File: src/rtl/clk_div_monitor_if.sv
// Bundles the monitor's control input, the divided clock it measures, and
// the published measurement.
//   master: enable, div_clk -> monitor; consumes period, high_time,
//           meas_valid, meas_count, overflow
//   slave : the monitor side of the same signals
interface clk_div_monitor_if #(
    parameter int unsigned CNT_W  = 16,
    parameter int unsigned MCNT_W = 8
) ();
    logic              enable;
    logic              div_clk;
    logic [CNT_W-1:0]  period;
    logic [CNT_W-1:0]  high_time;
    logic              meas_valid;
    logic [MCNT_W-1:0] meas_count;
    logic              overflow;

    modport master (
        output enable, div_clk,
        input  period, high_time, meas_valid, meas_count, overflow
    );

    modport slave (
        input  enable, div_clk,
        output period, high_time, meas_valid, meas_count, overflow
    );
endinterface

File: src/rtl/clk_div_monitor.sv
// Measures the period (rise to rise) and high time (rise to fall) of a
// divided clock in clk_in cycles and publishes each completed measurement.
//   clk_in  : system clock, same clock that drives the divider
//   rst     : synchronous, active-high reset
//   bus     : enable/div_clk in; period, high_time, meas_valid (1-cycle
//             strobe), meas_count (wrapping), overflow (sticky) out
module clk_div_monitor #(
    parameter int unsigned CNT_W  = 16,
    parameter int unsigned MCNT_W = 8
) (
    input  logic               clk_in,
    input  logic               rst,
    clk_div_monitor_if.slave   bus
);

    localparam logic [CNT_W-1:0] CNT_MAX = '1;

    typedef enum logic [1:0] {
        IDLE    = 2'd0,
        ARM     = 2'd1,
        MEASURE = 2'd2,
        OVF     = 2'd3
    } state_t;

    state_t            state_q, state_d;
    logic              s0_q, s1_q;
    logic              seen_low_q;
    logic [CNT_W-1:0]  cnt_q, cnt_d;
    logic [CNT_W-1:0]  h_lat_q, h_lat_d;
    logic [CNT_W-1:0]  period_q, period_d;
    logic [CNT_W-1:0]  high_q, high_d;
    logic              valid_q, valid_d;
    logic [MCNT_W-1:0] mcnt_q, mcnt_d;
    logic              ovf_q, ovf_d;

    logic rise_c;
    logic fall_c;
    logic sat_c;

    // A level that is already high when reset releases must be seen low
    // before its next rising transition can count as a rise.
    assign rise_c = s0_q & ~s1_q & seen_low_q;
    assign fall_c = ~s0_q & s1_q;
    assign sat_c  = (cnt_q == CNT_MAX);

    // Two-flop sampler of the divided clock plus the low-seen qualifier.
    always_ff @(posedge clk_in) begin
        if (rst) begin
            s0_q       <= 1'b0;
            s1_q       <= 1'b0;
            seen_low_q <= 1'b0;
        end else begin
            s0_q       <= bus.div_clk;
            s1_q       <= s0_q;
            seen_low_q <= seen_low_q | ~bus.div_clk;
        end
    end

    // State, counters and registered outputs.
    always_ff @(posedge clk_in) begin
        if (rst) begin
            state_q  <= IDLE;
            cnt_q    <= '0;
            h_lat_q  <= '0;
            period_q <= '0;
            high_q   <= '0;
            valid_q  <= 1'b0;
            mcnt_q   <= '0;
            ovf_q    <= 1'b0;
        end else begin
            state_q  <= state_d;
            cnt_q    <= cnt_d;
            h_lat_q  <= h_lat_d;
            period_q <= period_d;
            high_q   <= high_d;
            valid_q  <= valid_d;
            mcnt_q   <= mcnt_d;
            ovf_q    <= ovf_d;
        end
    end

    // Next-state and next-output logic; enable low overrides every state.
    always_comb begin
        state_d  = state_q;
        cnt_d    = cnt_q;
        h_lat_d  = h_lat_q;
        period_d = period_q;
        high_d   = high_q;
        valid_d  = 1'b0;
        mcnt_d   = mcnt_q;
        ovf_d    = ovf_q;

        if (!bus.enable) begin
            state_d = IDLE;
            cnt_d   = '0;
            ovf_d   = 1'b0;
        end else begin
            case (state_q)
                IDLE: begin
                    state_d = ARM;
                end
                ARM: begin
                    // First rise only establishes the reference edge.
                    if (rise_c) begin
                        cnt_d   = CNT_W'(1);
                        state_d = MEASURE;
                    end
                end
                MEASURE: begin
                    if (rise_c) begin
                        // A rise beats saturation in the same cycle.
                        period_d = cnt_q;
                        high_d   = h_lat_q;
                        valid_d  = 1'b1;
                        mcnt_d   = mcnt_q + MCNT_W'(1);
                        cnt_d    = CNT_W'(1);
                    end else begin
                        if (fall_c) begin
                            h_lat_d = cnt_q;
                        end
                        if (sat_c) begin
                            ovf_d   = 1'b1;
                            state_d = OVF;
                        end else begin
                            cnt_d = cnt_q + CNT_W'(1);
                        end
                    end
                end
                OVF: begin
                    // The period in progress is unusable; restart from this rise.
                    if (rise_c) begin
                        cnt_d   = CNT_W'(1);
                        state_d = MEASURE;
                    end
                end
                default: begin
                    state_d = IDLE;
                end
            endcase
        end
    end

    assign bus.period     = period_q;
    assign bus.high_time  = high_q;
    assign bus.meas_valid = valid_q;
    assign bus.meas_count = mcnt_q;
    assign bus.overflow   = ovf_q;

endmodule

File: src/flat_wrapper.sv
// flat-port wrapper written by rule: the top's interface ports become plain ports
module clk_div_monitor_flat 
#(
    parameter int unsigned CNT_W  = 16,
    parameter int unsigned MCNT_W = 8
)
  (clk_in, rst, bus_enable, bus_div_clk, bus_period, bus_high_time, bus_meas_valid, bus_meas_count, bus_overflow);
  clk_div_monitor_if #(.CNT_W(CNT_W), .MCNT_W(MCNT_W)) bus_i ();
  input  logic clk_in;
  input  logic rst;
  input wire logic [$bits(bus_i.enable)-1:0] bus_enable;
  input wire logic [$bits(bus_i.div_clk)-1:0] bus_div_clk;
  output wire logic [$bits(bus_i.period)-1:0] bus_period;
  output wire logic [$bits(bus_i.high_time)-1:0] bus_high_time;
  output wire logic [$bits(bus_i.meas_valid)-1:0] bus_meas_valid;
  output wire logic [$bits(bus_i.meas_count)-1:0] bus_meas_count;
  output wire logic [$bits(bus_i.overflow)-1:0] bus_overflow;
  assign bus_i.enable = bus_enable;
  assign bus_i.div_clk = bus_div_clk;
  assign bus_period = bus_i.period;
  assign bus_high_time = bus_i.high_time;
  assign bus_meas_valid = bus_i.meas_valid;
  assign bus_meas_count = bus_i.meas_count;
  assign bus_overflow = bus_i.overflow;
  clk_div_monitor #(.CNT_W(CNT_W), .MCNT_W(MCNT_W)) u_core (.clk_in(clk_in), .rst(rst), .bus(bus_i));
endmodule
File: config.mk
export PLATFORM = asap7
export DESIGN_NAME = clk_div_monitor_flat
export DESIGN_NICKNAME = d
export VERILOG_FILES = /design/src/rtl/clk_div_monitor_if.sv /design/src/rtl/clk_div_monitor.sv /design/src/flat_wrapper.sv
export SDC_FILE = /design/constraint.sdc
export NUM_CORES = 1
export LEC_CHECK = 0
export ABC_CLOCK_PERIOD_IN_PS = 395
export BUFFER_PORTS_ARGS = -buffer_cell BUFx2_ASAP7_75t_R
export CAP_MARGIN = 20
export CORE_UTILIZATION = 40
export CORNER = BC
export CTS_CLUSTER_DIAMETER = 40
export DETAILED_ROUTE_END_ITERATION = 12
export RECOVER_POWER = 25
export SLEW_MARGIN = 20
export SYNTH_ARGS = -nofsm -noshare
export SYNTH_HDL_FRONTEND = slang
export SYNTH_SLANG_ARGS = --single-unit
export TNS_END_PERCENT = 20
File: constraint.sdc
# times in ps, capacitances in fF
create_clock -name clk_in -period 395 [get_ports clk_in]
set_input_delay 79 -clock clk_in [delete_from_list [all_inputs] [get_ports clk_in]]
set_output_delay 79 -clock clk_in [all_outputs]
set_load 0.5 [all_outputs]
==> reports/metrics.yaml, run 1 <==
gp_congestion: 0.507
drt_iter0_drc: 91
critPathKind: "reg2reg"
clk_latency_ps: 47
tns_ps: 0
layout-drive-gt1-share_pct: 35.4
grt_pass1_vias: 2938
grt.total_usage_pct: 6.01
coreArea_um2: 120
p_sw_share_pct: 20.9
grt_max_degree: 61
yosysMostFrequentCell: "DFFHQNx1"
drv_slew: 0
synth_ff_type: "DFFHQNx1"
use_m4_pct: 2.37
synth-async-reset-ratio_pct: 0
place_area_um2: 53.4
power.density_nw_per_um2: 9640
dieArea_um2: 173
post_drt_via_cell_ratio: 6.32
finalPower_uw: 534
grt_overflow_total: 0
synth_cell_types: 30
ctsResizeCount: 0
synth_area_leaders: "DFFHQNx1 46%, OA211x2 12%, NAND2x1 7.6%"
finalHoldViolCount: 0
clk_pin_slew_worst_paths_ps: 18
seqPwrFrac_pct: 56.7
io_pins: 46
wl_per_cell_um: 1.67
p_comb_share_pct: 1.8
cts.sinks: 79
clock_power_share_pct: 41.5
grt.busiest_layer: "M2"
cts_max_level: 3
min_period_over_period_pct: 63.2
whs_ps: 36.3
clock_skew_ps: 3.37
worstSetupEndpointType: "register"
synthesis.area_um2: 49.6
start_util_pct: 41.5
syn_avg_cell_area_um2: 0.131
synth_area_leader_cell: "DFFHQNx1"
rows: 40
synth_top_cell_area_share_pct: 46.4
grtUsagem3_pct: 11.1
grt_use_m2_pct: 13.7
synth_seq_cells: 79
start_kind: "register"
drt_wl_total_um: 832
hpwl_um: 597
drv_cap: 0
fin_util_pct: 46.3
cp_data_required_time_ps: 436
fin_crit_ps: 250
rsz0062_at_grt: "false"
grt_pass1_wl_um: 1360
clk_path_buf_depth: 2
num_vias: 3147
worst_pin_slew_ps: 134
status: "completed"
yosysWarnings: 1
p_leak_uw: 0.0359
synth_nets: 383
cts_tree: "done"
die_w_um: 13.1
die-height_um: 13.1
drtAntennaViolNets: 0
stdcell_area_um2: 55.3
ir_drop_uv: 3550
final-setup-viol-count: 0
numPortBuffers: 45
drc: 0
max_slew_margin_pct: 58.0
p_sw_uw: 111
cts_setup_buffers: 0
synthCells: 379
syn_to_final_growth_pct: 11.5
synth-seq-area-share_pct: 46.4
crit_arrival_ps: 291
synth_commonest_cells: "79 x DFFHQNx1, 74 x INVx1, 53 x OA211x2"
crit_fanout: 34
cts_root_buf: "BUFx4"
first_pass_iters: 3
postCtsHoldBufs: 0
numCtsBuffers: 9
antennaDiodeCount: 0
clock.fmax_mhz: 4000
final_nets: 417
p_int_uw: 422
hold_class: "reg2reg"
[worst max-delay path, stage by stage (launching register included)]
cell	delay, ps
DFFHQNx1	51
INVx1	13
OR3x1	54
NOR2x2	65
XNOR2x2	34
AND2x2	14
[power by group through the flow]
stage / combinational [uW] / clock, uW / sequential, uW
after floorplan: 8.76 / 0 / 314
after global placement: 9.72 / 0 / 314
after detailed placement: 9.79 / 0 / 314
after CTS: 9.82 / 224 / 302
after global routing: 10.3 / 233 / 302
final: 9.66 / 222 / 302
[layout make-up]
class                   count  area (um^2)
repair buffers             46         3.35
fillers                   658         64.2
multi-input cells         203         21.4
clock buffers              15         1.88
well taps                  80         2.33
flip-flops and latches     79         23.0
clock inverters             1       0.0729
inverters                  74         3.24
[layer usage]
layer | wire (um) | vias to the layer above
M2 | 372 | 1666
M7 | 0 | -
M4 | 47 | 37
M3 | 382 | 131
M6 | 0 | 0
M5 | 30 | 0
M1 | - | 1313
[sequential cells by signal (all words and copies together) (netlist names)]
name and flops:
u_core.cnt_q 16, u_core.bus.period 16, u_core.s0_q 1, u_core.bus.overflow 1, u_core.seen_low_q 1, u_core.bus.high_time 16
u_core.bus.meas_count 8, u_core.s1_q 1, u_core.state_q 2, u_core.bus.meas_valid 1, u_core.h_lat_q 16
[path summary, 6_finish.rpt]
check	start	cells past startpoint	slack, ps	end
worst max-delay path	u_core.state_q[0]$_SDFFE_PP0P_	5	145	u_core.bus.meas_count[0]$_SDFFE_PP0P_
worst min register to register	u_core.bus.overflow$_SDFFE_PP0P_	1	36	u_core.bus.overflow$_SDFFE_PP0P_
worst min-delay path	u_core.bus.overflow$_SDFFE_PP0P_	1	36	u_core.bus.overflow$_SDFFE_PP0P_
worst max register to register	u_core.state_q[0]$_SDFFE_PP0P_	5	145	u_core.bus.meas_count[0]$_SDFFE_PP0P_
[placed cells by master, fill, tap and decap left out]
cell	count
NAND2x1	43
BUFx2	48
OA21x2	5
OA31x2	1
INVx1	74
XNOR2x1	2
BUFx4f	1
OA211x2	53
BUFx12	3
OR2x2	3
AO32x1	1
AOI211x1	1
OR3x1	19
OR3x4	1
AO21x1	7
OR4x1	3
AOI21x1	7
AND4x1	2
AND3x2	2
OR2x4	1
XNOR2x2	4
DFFHQNx1	79
INVx3	1
BUFx4	9
NOR2x1	7
AO31x2	4
AND3x1	17
AND2x2	11
NAND3x1	2
NOR2x2	1
OAI21x1	2
OR5x1	4
[stage by stage]
stage                     std cells  worst slack [ps]
after floorplan                 379               181
after global placement          482               105
after detailed placement        482               104
after CTS                       498               147
after global routing            498               135
final                           498               145
[logic make-up after synthesis]
family / synth area share, %
compound gates: 19.7
xor+xnor: 2.00
buf+inv: 10.4
simple gates: 21.4
flops: 46.4
Power figures use the tool's default switching activity.
==> run 2: changes to the inputs <==
--- a/config.mk
+++ b/config.mk
@@ -5,7 +5,8 @@
 export SDC_FILE = /design/constraint.sdc
 export NUM_CORES = 1
 export LEC_CHECK = 0
-export ABC_CLOCK_PERIOD_IN_PS = 395
+export ABC_AREA = 1
+export ABC_CLOCK_PERIOD_IN_PS = 260
 export BUFFER_PORTS_ARGS = -buffer_cell BUFx2_ASAP7_75t_R
 export CAP_MARGIN = 20
 export CORE_UTILIZATION = 40
==> constraint.sdc (replaced) <==
# times in ps, capacitances in fF
create_clock -name clk_in -period 260 [get_ports clk_in]
set_input_delay 52 -clock clk_in [delete_from_list [all_inputs] [get_ports clk_in]]
set_output_delay 52 -clock clk_in [all_outputs]
set_load 0.5 [all_outputs]
==> reports/metrics.yaml, run 2 <==
status: "completed"
r2r_cells: 7
numPortBuffers: 45
mostFrequentLayoutCell: "DFFHQNx1"
yosysWarnings: 1
grt_pass1_vias: 3151
rsz0062_at_grt: "false"
r2r_slack_ps: 27
worst_pin_slew_ps: 92.0
drc: 0
ctsResizeCount: 0
final_nets: 469
synth-async-reset-ratio_pct: 0
grt_pass1_wl_um: 1510
hold_end: "u_core.s0_q$_SDFF_PP0_"
crit_path_top_delay_cell: "AND2x2"
fin_util_pct: 46.3
power.density_nw_per_um2: 14500
first_pass_iters: 2
tns_ps: 0
synthCells: 423
numCtsBuffers: 9
hpwl_um: 663
crit_chain: "INVx1 -> AND3x1 -> AND2x2 -> INVx1 -> BUFx6f -> OA21x2 -> NOR3x1"
multiInputGateArea_um2: 25.5
post_drt_via_cell_ratio: 5.95
clk_path_buf_depth: 2
synth_nets: 427
rows: 42
start_kind: "register"
grt.total_usage_pct: 6.57
synth_area_leader_cell: "DFFHQNx1"
crit_fanout: 33
m3_length_um: 409
postCtsHoldBufs: 0
cts_root_buf: "BUFx4"
synth_area_leaders: "DFFHQNx1 43%, AOI21x1 12%, NAND2x1 6.5%"
path_common_cell: "INVx1"
synth-seq-area-share_pct: 42.8
p_leak_uw: 0.0377
ir_drop_uv: 3930
syn_avg_cell_area_um2: 0.127
synth_top_cell_area_share_pct: 42.8
dieArea_um2: 185
drt_iter0_drc: 50
cts_setup_buffers: 0
cts_max_level: 3
num_vias: 3295
m2_length_um: 410
clock_skew_ps: 3.24
final_cell_mix: "79 x DFFHQNx1, 75 x INVx1, 56 x AOI21x1"
clk_latency_ps: 48
drv_cap: 0
coreArea_um2: 131
drt_wl_total_um: 909
synth_seq_cells: 79
min_from: "bus_div_clk"
clock.fmax_mhz: 4300
gp_congestion: 0.535
grt_overflow_total: 0
clk_pin_slew_worst_paths_ps: 18
fin_crit_ps: 233
dr_wl_m4_um: 55
layout-drive-gt1-share_pct: 27.7
grt_max_degree: 37
io_pins: 46
cts_tree: "done"
r2r_end: "u_core.bus.meas_count[4]$_SDFFE_PP0P_"
synth_ff_type: "DFFHQNx1"
cp_data_required_time_ps: 296
synth_cell_types: 25
dr.max_layer_used: "M5"
crit_arrival_ps: 269
synthesis.area_um2: 53.9
start_util_pct: 41.1
yosysMostFrequentCell: "DFFHQNx1"
r2r_start: "u_core.s0_q$_SDFF_PP0_"
max_slew_margin_pct: 71.3
drv_slew: 0
finalHoldViolCount: 0
worstSetupEndpointType: "register"
wl_per_cell_um: 1.64
cts.sinks: 79
drtAntennaViolNets: 0
syn_to_final_growth_pct: 12.7
hold_depth: 3
synth_commonest_cells: "79 x DFFHQNx1, 75 x INVx1, 56 x AOI21x1"
fill_cells: 686
die-height_um: 13.6
max_stage_delay_ps: 45
final-setup-viol-count: 0
antennaDiodeCount: 0
hold_class: "in2reg"
die_w_um: 13.6
regArea_um2: 23.0
min_period_over_period_pct: 89.5
critPathKind: "reg2reg"
## run 2: cell count changes in the layout (fill, tap and decap cells not counted), sizes merged, moves of 8 or more
| cell | change |
|---|---|
| AOI21 | +49 |
| AND3 | -8 |
| OA21 | +29 |
| XOR2 | +9 |
| NOR2 | +23 |
| AO21 | +30 |
| OA211 | -53 |
| OR3 | -19 |
## run 2: kinds of logic (layout without fill, tap and decap cells)
family                 after synthesis  count (layout)  synth area share [%]
flip-flops                          79              79                  42.8
AO/OA/AOI/OAI                      135             135                  26.3
XOR/XNOR                             9               9                  2.68
AND/OR/NAND/NOR                    103             103                  18.4
buffers and inverters               97             144                  9.85
## run 2: worst max path at each step
stage | slack (ps) | end | start
after CTS | 33 | u_core.bus.meas_count[4]$_SDFFE_PP0P_ | u_core.s0_q$_SDFF_PP0_
after detailed placement | 35 | u_core.bus.meas_count[4]$_SDFFE_PP0P_ | bus_enable
after global routing | 21 | u_core.bus.meas_count[4]$_SDFFE_PP0P_ | u_core.s0_q$_SDFF_PP0_
after floorplan | 64 | u_core.cnt_q[10]$_SDFFE_PP0P_ | u_core.cnt_q[0]$_SDFFE_PP0P_
final | 27 | u_core.bus.meas_count[4]$_SDFFE_PP0P_ | u_core.s0_q$_SDFF_PP0_
after global placement | 36 | u_core.bus.meas_count[4]$_SDFFE_PP0P_ | bus_enable
## run 2: critical path, delay by kind of cell (launching register included)
kind,cells,cell delay [ps]
AOI/OAI and AO/OA,1,25
DFF,1,41
buffers and inverters,3,50
and+or+nand+nor,3,92
## run 2: stage by stage
| step | cell area, um^2 | hold slack, ps | power, uW | cells | setup slack (ps) |
|---|---|---|---|---|---|
| 6_report | 60.7 | 16.0 | 881 | 554 | 27.4 |
| 5_1_grt | 60.7 | 12.0 | 903 | 554 | 21.4 |
| 4_1_cts | 60.8 | 14.3 | 888 | 554 | 33.1 |
| 3_5_place_dp | 58.4 | 35.8 | 500 | 538 | 34.6 |
| 3_3_place_gp | 58.4 | 36.2 | 500 | 538 | 36.0 |
| 2_1_floorplan | 53.9 | 35.1 | 497 | 423 | 64.4 |
## run 2: routing by layer
metal,global-route usage [%],vias up
M6,0,0
M4,2.29,36
M3,12.1,89
M5,2.96,0
M7,0,-
M1,-,1415
M2,15.0,1755
## run 2: where the power goes
part	switching (uW)	leakage (uW)	internal, uW
registers	0.784	0.0130	457
clock network	167	0.00210	233
logic	16.8	0.0226	7.78
total	184	0.0377	697
## run 2: final cells by class
cell class                      instances  share of cell area, %
Clock buffer                           14                   3.72
Sequential cell                        79                   38.0
Clock inverter                          2                  0.240
Tap cell                               84                   4.04
Inverter                               76                   5.50
Multi-Input combinational cell        247                   42.0
Timing Repair Buffer                   52                   6.58
==> run 3: changes to the inputs <==
--- a/config.mk
+++ b/config.mk
@@ -6,7 +6,7 @@
 export NUM_CORES = 1
 export LEC_CHECK = 0
 export ABC_AREA = 1
-export ABC_CLOCK_PERIOD_IN_PS = 260
+export ABC_CLOCK_PERIOD_IN_PS = 210
 export BUFFER_PORTS_ARGS = -buffer_cell BUFx2_ASAP7_75t_R
 export CAP_MARGIN = 20
 export CORE_UTILIZATION = 40
==> constraint.sdc (replaced) <==
# times in ps, capacitances in fF
create_clock -name clk_in -period 210 [get_ports clk_in]
set_input_delay 42 -clock clk_in [delete_from_list [all_inputs] [get_ports clk_in]]
set_output_delay 42 -clock clk_in [all_outputs]
set_load 0.5 [all_outputs]
==> reports/metrics.yaml, run 3 (synthesis gave the netlist of run 2 again) <==
clock_power_share_pct: 45.4
wl_per_cell_um: 1.56
clock_skew_ps: 3.05
crit_fanout: 8
min_period_over_period_pct: 94.4
final_nets: 485
syn_to_final_growth_pct: 15.1
regArea_um2: 23.0
clock.fmax_mhz: 5040
final-setup-viol-count: 0
grt_max_degree: 37
dieArea_um2: 185
die_w_um: 13.6
postCtsHoldBufs: 0
die-height_um: 13.6
dr_wl_m4_um: 55
worst_pin_slew_ps: 75.9
drv_slew: 0
ir_drop_uv: 6100
max_slew_margin_pct: 76.3
gp_congestion: 0.535
start_kind: "register"
final_cell_mix: "79 x DFFHQNx1, 75 x INVx1, 56 x AOI21x1"
first_pass_iters: 3
m2_length_um: 416
cts_root_buf: "BUFx4"
m3_length_um: 379
p_sw_share_pct: 21.0
grt_overflow_total: 0
hpwl_um: 676
multiInputGateArea_um2: 25.5
grt.total_usage_pct: 6.41
io_pins: 46
drtAntennaViolNets: 0
clk_path_buf_depth: 2
ctsResizeCount: 0
p_leak_uw: 0.0396
drv_cap: 0
worstSetupEndpointType: "register"
cts_max_level: 3
mostFrequentLayoutCell: "DFFHQNx1"
cp_data_required_time_ps: 256
post_drt_via_cell_ratio: 5.80
fin_util_pct: 47.3
finalHoldViolCount: 0
dpl_worst_slack_ps: 15.7
hold_class: "in2reg"
fin_crit_ps: 198
p_comb_share_pct: 2.8
cts_tree: "done"
p_int_uw: 864
tns_ps: 0
whs_ps: 5.54
grt_pass1_vias: 3261
rsz0062_at_grt: "false"
start_util_pct: 41.1
clk_latency_ps: 48
power.density_nw_per_um2: 17600
coreArea_um2: 131
drc: 0
rows: 42
drt_wl_total_um: 888
fill_cells: 727
numCtsBuffers: 9
antennaDiodeCount: 0
r2r_slack_ps: 12
clk_pin_slew_worst_paths_ps: 19
setup_slack_ps: 11.8
cts_setup_buffers: 0
layout-drive-gt1-share_pct: 30.0
numPortBuffers: 45
p_sw_uw: 230
drt_iter0_drc: 30
grt_pass1_wl_um: 1490
cts.sinks: 79
num_vias: 3305
status: "completed"
critPathKind: "reg2reg"
crit_arrival_ps: 245
seqPwrFrac_pct: 51.8
dr.max_layer_used: "M5"
-- run 3: path summary, 6_finish.rpt --
check	start	endpoint	depth (start not counted)
min reg2reg	u_core.cnt_q[14]$_SDFFE_PP0P_	u_core.h_lat_q[14]$_SDFFE_PP0P_	1
max reg2reg	u_core.cnt_q[0]$_SDFFE_PP0P_	u_core.cnt_q[13]$_SDFFE_PP0P_	8
max	u_core.cnt_q[0]$_SDFFE_PP0P_	u_core.cnt_q[13]$_SDFFE_PP0P_	8
min	bus_div_clk	u_core.s0_q$_SDFF_PP0_	3
-- run 3: layer usage --
| layer | track usage, % | vias up |
|---|---|---|
| M7 | 0 | - |
| M6 | 0 | 0 |
| M5 | 2.99 | 0 |
| M4 | 2.33 | 34 |
| M1 | - | 1447 |
| M2 | 15.5 | 1736 |
| M3 | 10.9 | 88 |
-- run 3: per-stage QoR --
step | cells | cell area, um^2 | total power [uW]
after floorplan | 423 | 53.9 | 616
after global placement | 554 | 59.7 | 620
after detailed placement | 554 | 59.7 | 620
after CTS | 570 | 62.1 | 1100
after global routing | 570 | 62.0 | 1120
final | 570 | 62.0 | 1090
-- run 3: final cells by class --
class	instances	share of cell area, %
multi-input cells	247	41.1
flip-flops and latches	79	37.1
repair buffers	68	8.58
inverters	76	5.38
well taps	84	3.95
clock buffers	14	3.64
clock inverters	2	0.235
-- run 3: power groups by stage --
stage               Clock [uW]  Combinational (uW)  Sequential (uW)
floorplan                    0                27.6              588
global placement             0                31.7              588
detailed placement           0                31.8              588
CTS                        504                31.8              566
global route               521                33.2              565
finish                     497                31.1              566
-- run 3: worst max-delay path: stages (launching register included) --
cell and delay [ps]:
DFFHQNx1 54, NOR2x2 21, NAND2x2 16, NOR2x1 25, NAND2x2 18, OAI21x1 13
BUFx3 24, NAND2x1 13, AOI21x1 9
